**src/rtl/mux16_pkg.sv**
```systemverilog
// Shared types and widths for the mux16 round-robin arbiter slice.
package mux16_pkg;
  localparam int unsigned N_REQ = 16;
  localparam int unsigned SEL_W = 4;

  typedef logic [SEL_W-1:0] sel_t;
  typedef logic [N_REQ-1:0] req_t;

  typedef enum logic {IDLE, GRANT} arb_state_t;
endpackage

```
**src/rtl/mux16_rr_arbiter_if.sv**
```systemverilog
// Request/handshake bundle between requesters, downstream consumer and the arbiter.
interface mux16_rr_arbiter_if;
  import mux16_pkg::*;

  req_t req;
  logic out_ready;
  sel_t select;
  req_t grant;
  logic out_valid;
  logic busy;

  modport slave (
    input  req,
    input  out_ready,
    output select,
    output grant,
    output out_valid,
    output busy
  );

  modport master (
    output req,
    output out_ready,
    input  select,
    input  grant,
    input  out_valid,
    input  busy
  );
endinterface

```
**src/rtl/mux16_rr_pick.sv**
```systemverilog
// Combinational round-robin pick: first set bit of req at or after start, wrapping mod 16.
module mux16_rr_pick
  import mux16_pkg::*;
(
  input  req_t req,
  input  sel_t start,
  output sel_t idx,
  output logic found
);

  logic [2*N_REQ-2:0] dbl;
  req_t               rot;
  sel_t               off;

  // Rotate by start through a doubled vector, then find the lowest set bit
  always_comb begin
    dbl = {req[N_REQ-2:0], req};
    rot = dbl[start +: N_REQ];
    off = '0;
    for (int i = N_REQ - 1; i >= 0; i--) begin
      if (rot[i]) off = SEL_W'(i);
    end
  end

  assign idx   = start + off;
  assign found = |req;

endmodule

```
**src/rtl/mux16_rr_arbiter.sv**
```systemverilog
// Round-robin arbiter/sequencer for mux16: registered select/grant held until
// the downstream handshake, with bounded back-to-back bursts per grant.
module mux16_rr_arbiter
  import mux16_pkg::*;
#(
  parameter int unsigned MAX_BURST = 4
) (
  input logic               clk,
  input logic               rst,
  mux16_rr_arbiter_if.slave bus
);

  localparam sel_t BURST_LAST = SEL_W'(MAX_BURST - 1);

  arb_state_t state, state_nxt;
  sel_t       ptr, ptr_nxt;
  sel_t       burst_cnt, burst_nxt;
  sel_t       sel_r, sel_nxt;
  req_t       grant_r, grant_nxt;
  logic       valid_r, busy_r;

  req_t masked;
  req_t pick_req;
  sel_t pick_start;
  sel_t pick_idx;
  logic pick_found;
  logic move_on;

  // IDLE searches from ptr; GRANT searches the others starting just past the holder
  assign masked     = bus.req & ~(req_t'(1) << sel_r);
  assign pick_req   = (state == IDLE) ? bus.req : masked;
  assign pick_start = (state == IDLE) ? ptr : sel_r + SEL_W'(1);

  mux16_rr_pick u_pick (
    .req   (pick_req),
    .start (pick_start),
    .idx   (pick_idx),
    .found (pick_found)
  );

  always_ff @(posedge clk or posedge rst) begin
    if (rst) begin
      state     <= IDLE;
      ptr       <= '0;
      burst_cnt <= '0;
      sel_r     <= '0;
      grant_r   <= '0;
      valid_r   <= 1'b0;
      busy_r    <= 1'b0;
    end else begin
      state     <= state_nxt;
      ptr       <= ptr_nxt;
      burst_cnt <= burst_nxt;
      sel_r     <= sel_nxt;
      grant_r   <= grant_nxt;
      valid_r   <= (state_nxt == GRANT);
      busy_r    <= (state_nxt == GRANT);
    end
  end

  always_comb begin
    state_nxt = state;
    ptr_nxt   = ptr;
    burst_nxt = burst_cnt;
    sel_nxt   = sel_r;
    move_on   = 1'b0;

    case (state)
      IDLE: begin
        if (pick_found) begin
          state_nxt = GRANT;
          sel_nxt   = pick_idx;
          burst_nxt = '0;
        end
      end
      GRANT: begin
        // A handshake always counts, even if the holder drops its request this cycle
        if (bus.out_ready) begin
          if (bus.req[sel_r] && (burst_cnt < BURST_LAST)) begin
            burst_nxt = burst_cnt + SEL_W'(1);
          end else begin
            move_on = 1'b1;
          end
        end else if (!bus.req[sel_r]) begin
          move_on = 1'b1;
        end

        if (move_on) begin
          ptr_nxt = sel_r + SEL_W'(1);
          if (pick_found) begin
            sel_nxt   = pick_idx;
            burst_nxt = '0;
          end else begin
            state_nxt = IDLE;
          end
        end
      end
      default: state_nxt = IDLE;
    endcase

    grant_nxt = (state_nxt == GRANT) ? (req_t'(1) << sel_nxt) : '0;
  end

  assign bus.select    = sel_r;
  assign bus.grant     = grant_r;
  assign bus.out_valid = valid_r;
  assign bus.busy      = busy_r;

endmodule

```
**src/flat_wrapper.sv**
```systemverilog
// flat-port wrapper written by rule: the top's interface ports become plain ports
module mux16_rr_arbiter_flat import mux16_pkg::*;
#(
  parameter int unsigned MAX_BURST = 4
)
  (clk, rst, bus_req, bus_out_ready, bus_select, bus_grant, bus_out_valid, bus_busy);
  mux16_rr_arbiter_if bus_i ();
  input logic clk;
  input logic rst;
  input wire logic [$bits(bus_i.req)-1:0] bus_req;
  input wire logic [$bits(bus_i.out_ready)-1:0] bus_out_ready;
  output wire logic [$bits(bus_i.select)-1:0] bus_select;
  output wire logic [$bits(bus_i.grant)-1:0] bus_grant;
  output wire logic [$bits(bus_i.out_valid)-1:0] bus_out_valid;
  output wire logic [$bits(bus_i.busy)-1:0] bus_busy;
  assign bus_i.req = bus_req;
  assign bus_i.out_ready = bus_out_ready;
  assign bus_select = bus_i.select;
  assign bus_grant = bus_i.grant;
  assign bus_out_valid = bus_i.out_valid;
  assign bus_busy = bus_i.busy;
  mux16_rr_arbiter #(.MAX_BURST(MAX_BURST)) u_core (.clk(clk), .rst(rst), .bus(bus_i));
endmodule
```
**config.mk**
```make
export PLATFORM = ihp-sg13g2
export DESIGN_NAME = mux16_rr_arbiter_flat
export DESIGN_NICKNAME = d
export VERILOG_FILES = /design/src/rtl/mux16_pkg.sv /design/src/rtl/mux16_rr_arbiter_if.sv /design/src/rtl/mux16_rr_pick.sv /design/src/rtl/mux16_rr_arbiter.sv /design/src/flat_wrapper.sv
export SDC_FILE = /design/constraint.sdc
export NUM_CORES = 1
export LEC_CHECK = 0
export ABC_AREA = 1
export BUFFER_PORTS_ARGS = -buffer_cell sg13g2_buf_4
export CORE_UTILIZATION = 38
export CTS_CLUSTER_DIAMETER = 60
export DETAILED_ROUTE_END_ITERATION = 6
export PLACE_DENSITY_LB_ADDON = 0.15
export SYNTH_ARGS = -nofsm -noshare
export SYNTH_HDL_FRONTEND = slang
export SYNTH_SLANG_ARGS = --single-unit
```
**constraint.sdc**
```tcl
create_clock -name clk -period 6 [get_ports clk]
set_input_delay 1.2 -clock clk [delete_from_list [all_inputs] [get_ports clk]]
set_output_delay 1.2 -clock clk [all_outputs]
set_load 0.005 [all_outputs]
```
======== Word level (Yosys, flattened, before mapping) ========
Index checks and enable logic that the tools add are counted.
storage, ports and cells
  latch bits .............................. 0
  memories ................................ 0
  bits in read-only memories .............. 0
  output and inout bits ................... 22
  memory bits (writable) .................. 0
  flip-flop bits (word level) ............. 29
cells by class
  multiply operators ...................... 0
  reduce and logical (&&, ||, !) cells .... 3
  shift-type cells ........................ 3
  bitwise gates (word level) .............. 3
  muxes and demuxes ....................... 37
  eq/ne operators ......................... 1
  divide/modulo/power cells ............... 0
  order comparisons ....................... 2
  add/sub/neg operators ................... 3
operators by type and width
  cell                    number
  $mux W4                 24
  $mux W16                2
  $shl A1 B4 Y16 const A  2
  $shiftx A31 B5 Y16      1
  $and A16 B16 Y16        1
  $not A16 Y16            1
  $pmux W4 S2             2
  $reduce_or A16 Y1       1
  $add A4 B1 Y4 const B   2
  $mux W1                 7
  $lt A4 B5 Y1 const B    1
  $add A4 B4 Y4           1
  $bmux W1 S4             1
  $lt A4 B2 Y1 const B    1
  $ne A2 B1 Y1 const B    1
  $pmux W1 S2             1
  $reduce_and A2 Y1       1
  $logic_and A1 B1 Y1     1
  $not A1 Y1              1

======== Depth between registers and ports, before layout ========
Gate-level depths: netlist of run 1.
  depth in word-level cells ............... 27
  gate-level depth with buffers ........... 35

======== By module ========
Synthesis of run 1 repeated with hierarchy kept, for this count alone.
unflattened totals
  cell total of the unflattened synthesis .. 439
  area, all modules ....................... 5435.9 sq um
modules (own cells, without submodules)
  module            seq. area each (sq um)  cells each  times used  area each (sq um)
  mux16_rr_arbiter  1420.7                  222         1           3204.2
  mux16_rr_pick     0.0                     217         1           2231.7

======== Worst setup path before layout of run 1 ========
OpenSTA, ideal clock, no wires.
  path type ............................... input port to flip-flop
  start point ............................. input port bus_req[14]
  end point ............................... register u_core.grant_r[0], in the netlist u_core.bus.grant[0]
  data required time ...................... 5.876 ns
  path slack .............................. 3.019 ns
  arrival ................................. 2.857 ns
  buffers on the path ..................... 0
  stages .................................. 28
  path through ............................ inv_1 > a21oi_1 > nand2_1 > nand3_1 > nand2_1 > o21ai_1 > a21oi_2 > nand2_1 > nand2_1 > nand2_1 > nand2_1 > nand2_1 > nand2_1 > nand2_2 > nand2_2 > nand2_2 > nand2_2 > nand2_2 > nand2_2 > nand2_2 > nand4_1 > nand2_2 > nand2_2 > nand2_2 > nand2_2 > nand3_1 > nand2_2 > nor2b_2
between the ends
  cells in the longest elaborated chain, start to end .. 25
  elaborated cells on any way between the ends .. 36
  classes of those cells .................. add/sub (1); shift (2); mux (30); bitwise (1); reduce/logical (2)
ends and longest elaborated chain
  element                  line                                            source
  start, declared          flat_wrapper.sv:10                              input wire logic [$bits(bus_i.req)-1:0] bus_req;
  $and A16 B16 Y16         mux16_rr_arbiter.sv:30                          assign masked = bus.req & ~(req_t'(1) << sel_r);
  $mux W16                 mux16_rr_arbiter.sv:31                          assign pick_req = (state == IDLE) ? bus.req : masked;
  $shiftx A31 B5 Y16       mux16_rr_pick.sv:18                             rot = dbl[start +: N_REQ];
  $mux W4 (16 in series)   mux16_rr_pick.sv:21                             if (rot[i]) off = SEL_W'(i);
  $add A4 B4 Y4            mux16_rr_pick.sv:25                             assign idx = start + off;
  $mux W4                  mux16_rr_arbiter.sv:70, mux16_rr_arbiter.sv:90
  $mux W4                  mux16_rr_arbiter.sv:88                          if (move_on) begin
  $pmux W4 S2 (*)          mux16_rr_arbiter.sv:68                          case (state)
  via u_core.sel_nxt[3]    mux16_rr_arbiter.sv:18                          sel_t sel_r, sel_nxt;
  $shl A1 B4 Y16 (*)       mux16_rr_arbiter.sv:101                         grant_nxt = (state_nxt == GRANT) ? (req_t'(1) << sel_nxt) : '0;
  $mux W16 (*)             mux16_rr_arbiter.sv:101
  via u_core.grant_nxt[0]  mux16_rr_arbiter.sv:19                          req_t grant_r, grant_nxt;
  end signal, assigned     mux16_rr_arbiter.sv:55                          grant_r <= grant_nxt;
  end, declared            mux16_rr_arbiter.sv:19
The timed path passes the listed nets; every way through them passes the cells marked *. The select of a mux whose other input is x is not followed.
A chain may end at the register's enable or synchronous reset.

======== Worst setup path in the final report of run 1 ========
  start point ............................. register u_core.sel_r[0], in the netlist u_core.bus.select[0]
  end point ............................... register u_core.grant_r[4], in the netlist u_core.bus.grant[4]
between the ends
  cells in the longest elaborated chain, start to end .. 27
  elaborated cells on any way between the ends .. 40
  classes of those cells .................. add/sub (2); shift (3); mux (31); bitwise (2); reduce/logical (2)
ends and longest elaborated chain
  element                                                 line                     source
  start, declared                                         mux16_rr_arbiter.sv:18
  start signal, assigned                                  mux16_rr_arbiter.sv:54   sel_r <= sel_nxt;
  branches (longest 24 deep; another with $add A4 B1 Y4)  n/a
  $pmux W4 S2 (*)                                         mux16_rr_arbiter.sv:68
  via u_core.sel_nxt[3]                                   mux16_rr_arbiter.sv:18
  $shl A1 B4 Y16 (*)                                      mux16_rr_arbiter.sv:101
  $mux W16 (*)                                            mux16_rr_arbiter.sv:101
  via u_core.grant_nxt[4]                                 mux16_rr_arbiter.sv:19
Mark *: on every way through the listed nets, which the timed path passes. The select of a mux whose other input is x is not followed.

==> results_dict.tcl, run 1 <==
set metrics [dict create \
    outcome "complete, no violations" \
    layout-drive-gt1-share_pct 22.6 \
    ys_warn_count 1 \
    slowest_delay_ns 0.47 \
    synth_cell_types 31 \
    vias 3035 \
    final_cell_mix "118 x nand3_1, 77 x nand2_1, 49 x buf_4, 33 x inv_1, 29 x dfrbpq_1" \
    synth_flop_cell "dfrbpq_1" \
    rr_worst_depth 30 \
    grt_first_pass_wirelength_mm 18.2 \
    dr.pass1.iters 4 \
    post-route-min-period_ns 3.43 \
    die_h_um 154 \
    cts_root_buf "buf_4" \
    antenna_found_initial 0 \
    syn_inst 441 \
    ys_seq_area_share_pct 26.3 \
    track_usage_pct 6.65 \
    clock_skew_ns 0.00397 \
    final_max_slew_viol_count 0 \
    maxSlewHeadroom_pct 77.5 \
    num_rows 31 \
    fin_crit_sh_pct 57.2 \
    reg2reg_from "u_core.bus.select[0]" \
    worstPathRequired_ns 6.09 \
    worstSkewPairLatency_ns 0.21 \
    holdPathEnd "u_core.burst_cnt[3]" \
    overflow 0 \
    reg2reg_to "u_core.bus.grant[4]" \
    dpl.cell_count 487 \
    final_nets 517 \
    nFillCells 910 \
    hold_buffers 0 \
    syn_area_um2 5390 \
    place_hpwl_mm 9.81 \
    cts_made_buffers 9 \
    slowest_stage "o21ai_1" \
    post-cts-setup-buffer-count 0 \
    cts.reportedPaths.clkPinSlew_ns 0.04 \
    synth.ff_latch_count 29 \
    rsz0062_at_grt "false" \
    avgSynthCellArea_um2 12.2 \
    antenna_left 0 \
    die_x_um 154 \
    wl_mm 11.5 \
    cp_common_cell "nand2_2" \
    vias_per_cell 6.08 \
    worstSetupStartpointType "flop" \
    wire_per_inst_um 23.1 \
    io_buffer_count 40 \
    end_kind "flop" \
    drv_fanout 0 \
    final_cells 499 \
    fmax_mhz 291 \
    cts_num_sinks 29 \
    die_area_um2 23800 \
    crit_fanout 8 \
    setup_tns_ns 0 \
    initial_core_util_pct 38.8 \
    syn2layout_area_growth_pct 8.11 \
    first_global_vias 3028 \
    dpl_cell_area_um2 5680 \
    worst_pin_slew_ns 0.564 \
    fin_area_um2 5830 \
    gp_congestion 0.455 \
    synthesis.nets 460 \
    cp.arrival_ns 3.53 \
    mostFrequentLayoutCell "nand3_1" \
    htreeDepth 3 \
    finalSetupViolations 0 \
    max_cap_viol_count 0 \
    route.detailed.drc 0 \
    path_class "reg -> reg" \
    cts_buffer_depth 2 \
    io_pins 41 \
    r2r_slack_ns 2.57 \
    grt_max_degree 9 \
    min_from "u_core.burst_cnt[3]" \
    nWellTaps 0 \
    hold_path.class "reg -> reg" \
    holdPathStages 2 \
    first_iter_violations 142 \
    diodes 0 \
    cts_tree "done" \
    coreArea_um2 13900 \
    hold_violations 0 \
    ctsResizeCount 0 \
]
-- final cells by class --
class                   instances  area, um2  share of cell area (%)
inverters                      40        276                    4.73
flip-flops and latches         29       1420                    24.4
clock buffers                   9        131                    2.24
multi-input cells             352       3220                    55.2
clock inverters                 3       16.3                   0.280
repair buffers                 66        769                    13.2
-- cell families (layout without fill, tap and decap cells) --
| family | after synthesis | after routing | synth area share (%) |
|---|---|---|---|
| XOR/XNOR | 4 | 4 | 1.08 |
| AND/OR/NAND/NOR | 294 | 294 | 48.7 |
| AO/OA/AOI/OAI | 54 | 54 | 9.85 |
| flip-flops | 29 | 29 | 26.3 |
| buffers and inverters | 60 | 118 | 14.0 |
-- registers in the layout, indices dropped and copies added, names as in the netlist --
| register | flops |
|---|---|
| u_core.bus.select | 4 |
| u_core.ptr | 4 |
| u_core.bus.grant | 16 |
| u_core.state | 1 |
| u_core.burst_cnt | 4 |
-- Yosys cell counts (2+ instances only) --
cell	n	area (um2)
nand3_1	118	1070
nand2_1	77	559
inv_1	30	163
dfrbpq_1	29	1420
nand2_2	28	305
o21ai_1	22	200
a21oi_1	21	191
nor2_1	19	138
buf_8	12	283
nand2b_1	10	90.7
nor2b_2	10	127
nor2b_1	9	81.6
nor2_2	8	87.1
and2_1	6	54.4
a22oi_1	5	54.2
inv_4	5	54.4
a21oi_2	4	58.1
nand4_1	4	43.5
xnor2_1	4	58.1
buf_16	3	136
buf_4	3	43.5
inv_2	3	21.8
inv_8	2	36.3
nor3_2	2	32.7
-- routing by layer --
layer	track usage, %	wire length (um)	up-vias
Metal1	-	-	1604
Metal2	17.0	6170	1382
Metal3	10.3	5150	49
Metal4	0.0579	214	0
Metal5	0	0	-
-- stage by stage --
| step | setup WS [ns] | hold slack [ns] | utilization, % |
|---|---|---|---|
| 5_1_grt | 2.19 | 0.293 | 42.0 |
| 2_1_floorplan | 3.02 | 0.255 | - |
| 4_1_cts | 2.54 | 0.279 | 42.0 |
| 3_5_place_dp | 2.47 | 0.267 | 40.9 |
| 6_report | 2.57 | 0.275 | 42.0 |
| 3_3_place_gp | 2.51 | 0.267 | 40.9 |
-- critical path, delay by kind of cell, from the launching register on --
family | cells | cell delay (ns)
simple gates | 21 | 1.38
compound gates | 3 | 0.75
buf+inv | 5 | 0.71
flops | 1 | 0.33
xor+xnor | 1 | 0.14
-- how the worst max path moves through the flow --
| stage | start | endpoint | depth (start not counted) |
|---|---|---|---|
| finish | u_core.bus.select[0] | u_core.bus.grant[4] | 30 |
| global route | u_core.bus.select[0] | u_core.bus.grant[7] | 30 |
| CTS | u_core.bus.select[0] | u_core.bus.grant[4] | 30 |
| detailed placement | bus_req[3] | u_core.bus.grant[1] | 31 |
| global placement | bus_req[3] | u_core.bus.grant[5] | 31 |
| floorplan | bus_req[14] | u_core.bus.grant[0] | 28 |
Power of run 1 is left out: the tool's default activity adds up to more than one toggle a clock period on the data nets, which glitch-free logic cannot reach.
==> inputs of run 2 (changes only) <==
- clock period: 6 -> 2.93 ns (I/O delays scaled with it)
==> run 2 against run 1 <==
Net effect:
- fmax increased by 28%
- worst setup slack got worse by 2.3 ns
- register-to-register slack got worse by 2.3 ns
- core utilization increased by 2.3 points
- final area increased by 5.5%
- wire length increased by 3.3%
- sequential cell count unchanged
- hold slack improved by 0.0010 ns
- sequential share of layout area decreased by 1.2 points
- critical endpoint is now u_core.bus.grant[12]
==> results_dict.tcl, run 2 (synthesis gave the netlist of run 1 again) <==
set metrics [dict create \
    cts_buffer_depth 2 \
    worst_pin_slew_ns 0.303 \
    maxSlewHeadroom_pct 87.9 \
    final_nets 547 \
    layout-drive-gt1-share_pct 25.9 \
    max_cap_viol_count 0 \
    nWellTaps 0 \
    io_buffer_count 40 \
    hold_buffers 0 \
    mostFrequentLayoutCell "nand3_1" \
    cts_made_buffers 9 \
    cp_common_cell "nand2_2" \
    fin_crit_sh_pct 91.6 \
    grt_first_pass_wirelength_mm 18.8 \
    slowest_stage "dfrbpq_2" \
    coreArea_um2 13900 \
    final_cell_mix "118 x nand3_1, 75 x nand2_1, 54 x buf_4, 39 x buf_1, 33 x inv_1" \
    die_area_um2 23800 \
    clock_skew_ns 0.00449 \
    vias 3175 \
    finish.utilization_pct 44.3 \
    path_class "reg -> reg" \
    syn2layout_area_growth_pct 14.1 \
    antenna_found_initial 0 \
    cts.reportedPaths.clkPinSlew_ns 0.04 \
    grt_max_degree 9 \
    track_usage_pct 6.82 \
    place_hpwl_mm 9.93 \
    first_iter_violations 163 \
    overflow 0 \
    cts_tree "done" \
    end_kind "flop" \
    nFillCells 899 \
    final_cells 529 \
    die_x_um 154 \
    post-route-min-period_ns 2.69 \
    rsz0062_at_grt "false" \
    cp.arrival_ns 2.77 \
    diodes 0 \
    drv_fanout 0 \
    route.detailed.drc 0 \
    antenna_left 0 \
    htreeDepth 3 \
    cts_root_buf "buf_4" \
    wl_mm 11.9 \
    hold_path.class "reg -> reg" \
    dr.pass1.iters 4 \
    outcome "complete, no violations" \
    initial_core_util_pct 38.8 \
    slowest_delay_ns 0.26 \
    gp_congestion 0.480 \
    io_pins 41 \
    cts_num_sinks 29 \
    fmax_mhz 372 \
    final_max_slew_viol_count 0 \
    hold_violations 0 \
    worstSetupStartpointType "flop" \
    finalSetupViolations 0 \
    first_global_vias 3051 \
    dpl.cell_count 494 \
    worstPathRequired_ns 3.02 \
    crit_fanout 8 \
    largest_reg_flops 16 \
    setup_tns_ns 0 \
    wire_per_inst_um 22.5 \
    worstSkewPairLatency_ns 0.22 \
    die_h_um 154 \
    vias_per_cell 6.00 \
    num_rows 31 \
]
run 2: cell count changes in the layout (fill, tap and decap cells not counted), sizes merged:
cell | before | now
buf | 75 | 105
run 2: area by class of cell:
type / count / area [um2] / area share [%]
repair buffers: 96 / 1070 / 17.5
inverters: 40 / 276 / 4.48
clock inverters: 3 / 16.3 / 0.265
multi-input cells: 352 / 3230 / 52.5
clock buffers: 9 / 131 / 2.12
flip-flops and latches: 29 / 1430 / 23.2
run 2: metal layers:
layer / track usage [%] / routed length, um / vias to the layer above
Metal5: 0 / 0 / -
Metal2: 17.3 / 6460 / 1448
Metal3: 10.6 / 5180 / 58
Metal1: - / - / 1669
Metal4: 0.155 / 283 / 0
run 2: timing repair:
item                       CTS  global route
gates resized for setup      0            17
setup endpoints to repair    0            18
setup buffers                0            23
run 2: final timing paths:
check / start / to / slack [ns] / depth (start not counted)
min in group asynchronous: rst / u_core.bus.select[3] / 0.72 / 2
hold reg to reg: u_core.burst_cnt[3] / u_core.burst_cnt[3] / 0.28 / 2
hold / removal: u_core.burst_cnt[3] / u_core.burst_cnt[3] / 0.28 / 2
max in group asynchronous: rst / u_core.bus.grant[14] / 1.69 / 4
setup reg to reg: u_core.bus.select[0] / u_core.bus.grant[12] / 0.24 / 29
setup / recovery: u_core.bus.select[0] / u_core.bus.grant[12] / 0.24 / 29
run 2: metrics by stage:
step                setup WS, ns  cell area (um2)  hold WS [ns]
floorplan                  0.555             5390         0.255
global placement          0.0347             5760         0.266
detailed placement        0.0494             5760         0.266
CTS                       0.0363             5910         0.278
global route            0.000488             6150         0.286
finish                     0.245             6150         0.276
run 2: critical path, delay by kind of cell (launching register included):
family / cells / cell delay (ns)
and+or+nand+nor: 21 / 1.46
DFF: 1 / 0.26
buffers and inverters: 5 / 0.45
xor gates and xnor gates: 1 / 0.12
AOI/OAI and AO/OA: 2 / 0.27
Power of run 2 is left out for the same reason.
==> inputs of run 3 (changes only) <==
- ABC_AREA: 1 -> unset
==> run 3 against run 2 <==
Net effect:
- via count grew 14%
- die area grew 11%
- worst setup slack lost 0.090 ns
- global-route usage grew 1.1 points
- core utilization grew 0.58 points
- critical path type unchanged
==> results_dict.tcl, run 3 <==
set metrics [dict create \
    outcome "complete, no violations" \
    first_iter_violations 212 \
    cts_num_sinks 29 \
    syn2layout_area_growth_pct 15.0 \
    grt_first_pass_wirelength_mm 24.2 \
    num_rows 33 \
    reg2reg_to "u_core.bus.grant[10]" \
    critPathBufInv 4 \
    die_x_um 162 \
    nWellTaps 0 \
    overflow 0 \
    synth_top_area_share_pct 23.0 \
    vias_per_cell 6.71 \
    largest_reg_flops 16 \
    synth_compound_area_share_pct 11.6 \
    rr_worst_depth 17 \
    final_cell_mix "50 x buf_4, 48 x nand2_1, 48 x nand3_1, 47 x mux2_1, 47 x buf_1" \
    gp_congestion 0.500 \
    setup_tns_ns 0 \
    die_area_um2 26400 \
    wl_metal2_mm 7.96 \
    syn_inst 466 \
    avgSynthCellArea_um2 13.2 \
    place_hpwl_mm 12.7 \
    fin_area_um2 7090 \
    path_class "reg -> reg" \
    cts.reportedPaths.clkPinSlew_ns 0.04 \
    yosys.area_share.xor_xnor_pct 2.12 \
    yosysTopAreaCell "dfrbpq_1" \
    hold_path.class "reg -> reg" \
    initial_core_util_pct 39.0 \
    cp.arrival_ns 2.85 \
    r2r_slack_ns 0.15 \
    worstSetupStartpointType "flop" \
    worst_pin_slew_ns 0.350 \
    wire_per_inst_um 28.7 \
    yosys.area_share.simple_pct 34.9 \
    wl_metal4_um 621 \
    dpl_cell_area_um2 6840 \
    io_buffer_count 40 \
    synthTopCellsByArea "dfrbpq_1 23%, mux2_1 14%, nand3_1 7.1%, mux4_1 6.8%, nand2_1 5.6%" \
    crit_cells 17 \
    cp_cell_sequence "buf_2 -> xor2_1 -> buf_2 -> mux2_1 -> o21ai_1 -> nand2_1 -> mux4_1 -> nor2b_1 -> a221oi_1 -> o21ai_1 -> xnor2_1 -> buf_1 -> nand2_1 -> mux2_1 -> and2_1 -> inv_1 -> nor3_1" \
    ys_seq_area_share_pct 23.0 \
    synth_comb_area_leader "simple AND/OR/NAND/NOR gates" \
    synth_flop_cell "dfrbpq_1" \
    crit_fanout 8 \
    cts_made_buffers 9 \
    layout-drive-gt1-share_pct 14.6 \
    wl_mm 15.5 \
    crit_end "u_core.bus.grant[10]" \
    io_pins 41 \
    route.detailed.drc 0 \
    synth_cell_types 33 \
    track_usage_pct 7.91 \
    slowest_stage "mux4_1" \
    maxSlewHeadroom_pct 86.0 \
    dr.pass1.iters 4 \
    clock_skew_ns 0.00568 \
    worstPathRequired_ns 3.01 \
    worstSkewPairLatency_ns 0.22 \
    hold_violations 0 \
    die_h_um 162 \
    crit_path_start "u_core.bus.select[0]" \
    synthesis.nets 485 \
    htreeDepth 3 \
    final_nets 559 \
    synth.ff_latch_count 29 \
    end_kind "flop" \
    wl_metal3_mm 6.94 \
    coreArea_um2 15800 \
    antenna_left 0 \
    finalSetupViolations 0 \
    post-route-min-period_ns 2.78 \
    slowest_delay_ns 0.26 \
    ys_warn_count 1 \
    synth.area.mux_share_pct 20.6 \
    diodes 0 \
    crit_family "multiplexers" \
    antenna_found_initial 0 \
    first_global_vias 3747 \
    fmax_mhz 360 \
    max_cap_viol_count 0 \
    finish.utilization_pct 44.9 \
    final_max_slew_viol_count 0 \
    vias 3631 \
    reg2reg_from "u_core.bus.select[0]" \
    synth_common_cells "48 x nand2_1, 48 x nand3_1, 47 x mux2_1" \
    fin_crit_sh_pct 94.7 \
    grt_max_degree 9 \
    drv_fanout 0 \
    cts_root_buf "buf_4" \
    syn_area_um2 6170 \
    mostFrequentLayoutCell "buf_4" \
    cts_buffer_depth 2 \
    cts_tree "done" \
]
==> run 3: cell type report <==
cell class / count / area [um2]
clock inverters: 3 / 16.3
clock buffers: 9 / 131
inverters: 15 / 83.5
multi-input cells: 375 / 4270
fillers: 999 / 8710
repair buffers: 110 / 1160
flip-flops and latches: 29 / 1420
==> run 3: repair_timing <==
item | 4_1_cts | 5_1_grt
hold buffers | 0 | 0
hold endpoints to repair | 0 | 0
gates resized for setup | 0 | 13
setup buffers | 0 | 10
endpoints found under the setup margin | 0 | 17
==> run 3: metal layers <==
layer,track usage (%),share of wire [%]
Metal3,13.0,45
Metal5,0,0
Metal4,0.120,4.0
Metal2,19.3,51
==> run 3: cell families (layout without fill, tap and decap cells) <==
family          after synthesis  after routing
compound gates               69             69
flops                        29             29
mux                          58             58
simple gates                239            239
xor+xnor                      9              9
buf+inv                      62            137
==> run 3: worst reg2reg max path, stage by stage, from the launching register on <==
cell	delay [ns]
dfrbpq_2	0.24
buf_2	0.15
xor2_1	0.19
buf_2	0.15
mux2_1	0.18
o21ai_1	0.14
nand2_1	0.11
mux4_1	0.26
nor2b_1	0.11
a221oi_1	0.16
o21ai_1	0.16
xnor2_1	0.15
buf_1	0.10
nand2_1	0.04
mux2_1	0.13
and2_1	0.16
inv_1	0.11
nor3_1	0.12
==> run 3: worst min path at each step <==
stage / start / to / slack (ns) / cells past startpoint
2_1_floorplan: u_core.burst_cnt[2] / u_core.burst_cnt[2] / 0.25 / 1
6_report: u_core.burst_cnt[2] / u_core.burst_cnt[2] / 0.27 / 1
3_3_place_gp: u_core.burst_cnt[2] / u_core.burst_cnt[2] / 0.26 / 1
3_5_place_dp: u_core.burst_cnt[2] / u_core.burst_cnt[2] / 0.27 / 1
4_1_cts: u_core.burst_cnt[2] / u_core.burst_cnt[2] / 0.28 / 1
5_1_grt: u_core.burst_cnt[2] / u_core.burst_cnt[2] / 0.29 / 1
==> run 3: metrics by stage <==
stage	setup WS (ns)	hold slack, ns	cells
after floorplan	0.373	0.255	466
after global placement	0.0487	0.265	519
after detailed placement	0.0275	0.267	519
after CTS	0.0291	0.276	531
after global routing	-0.00427	0.285	541
final	0.155	0.271	541
Power of run 3 is left out for the same reason.
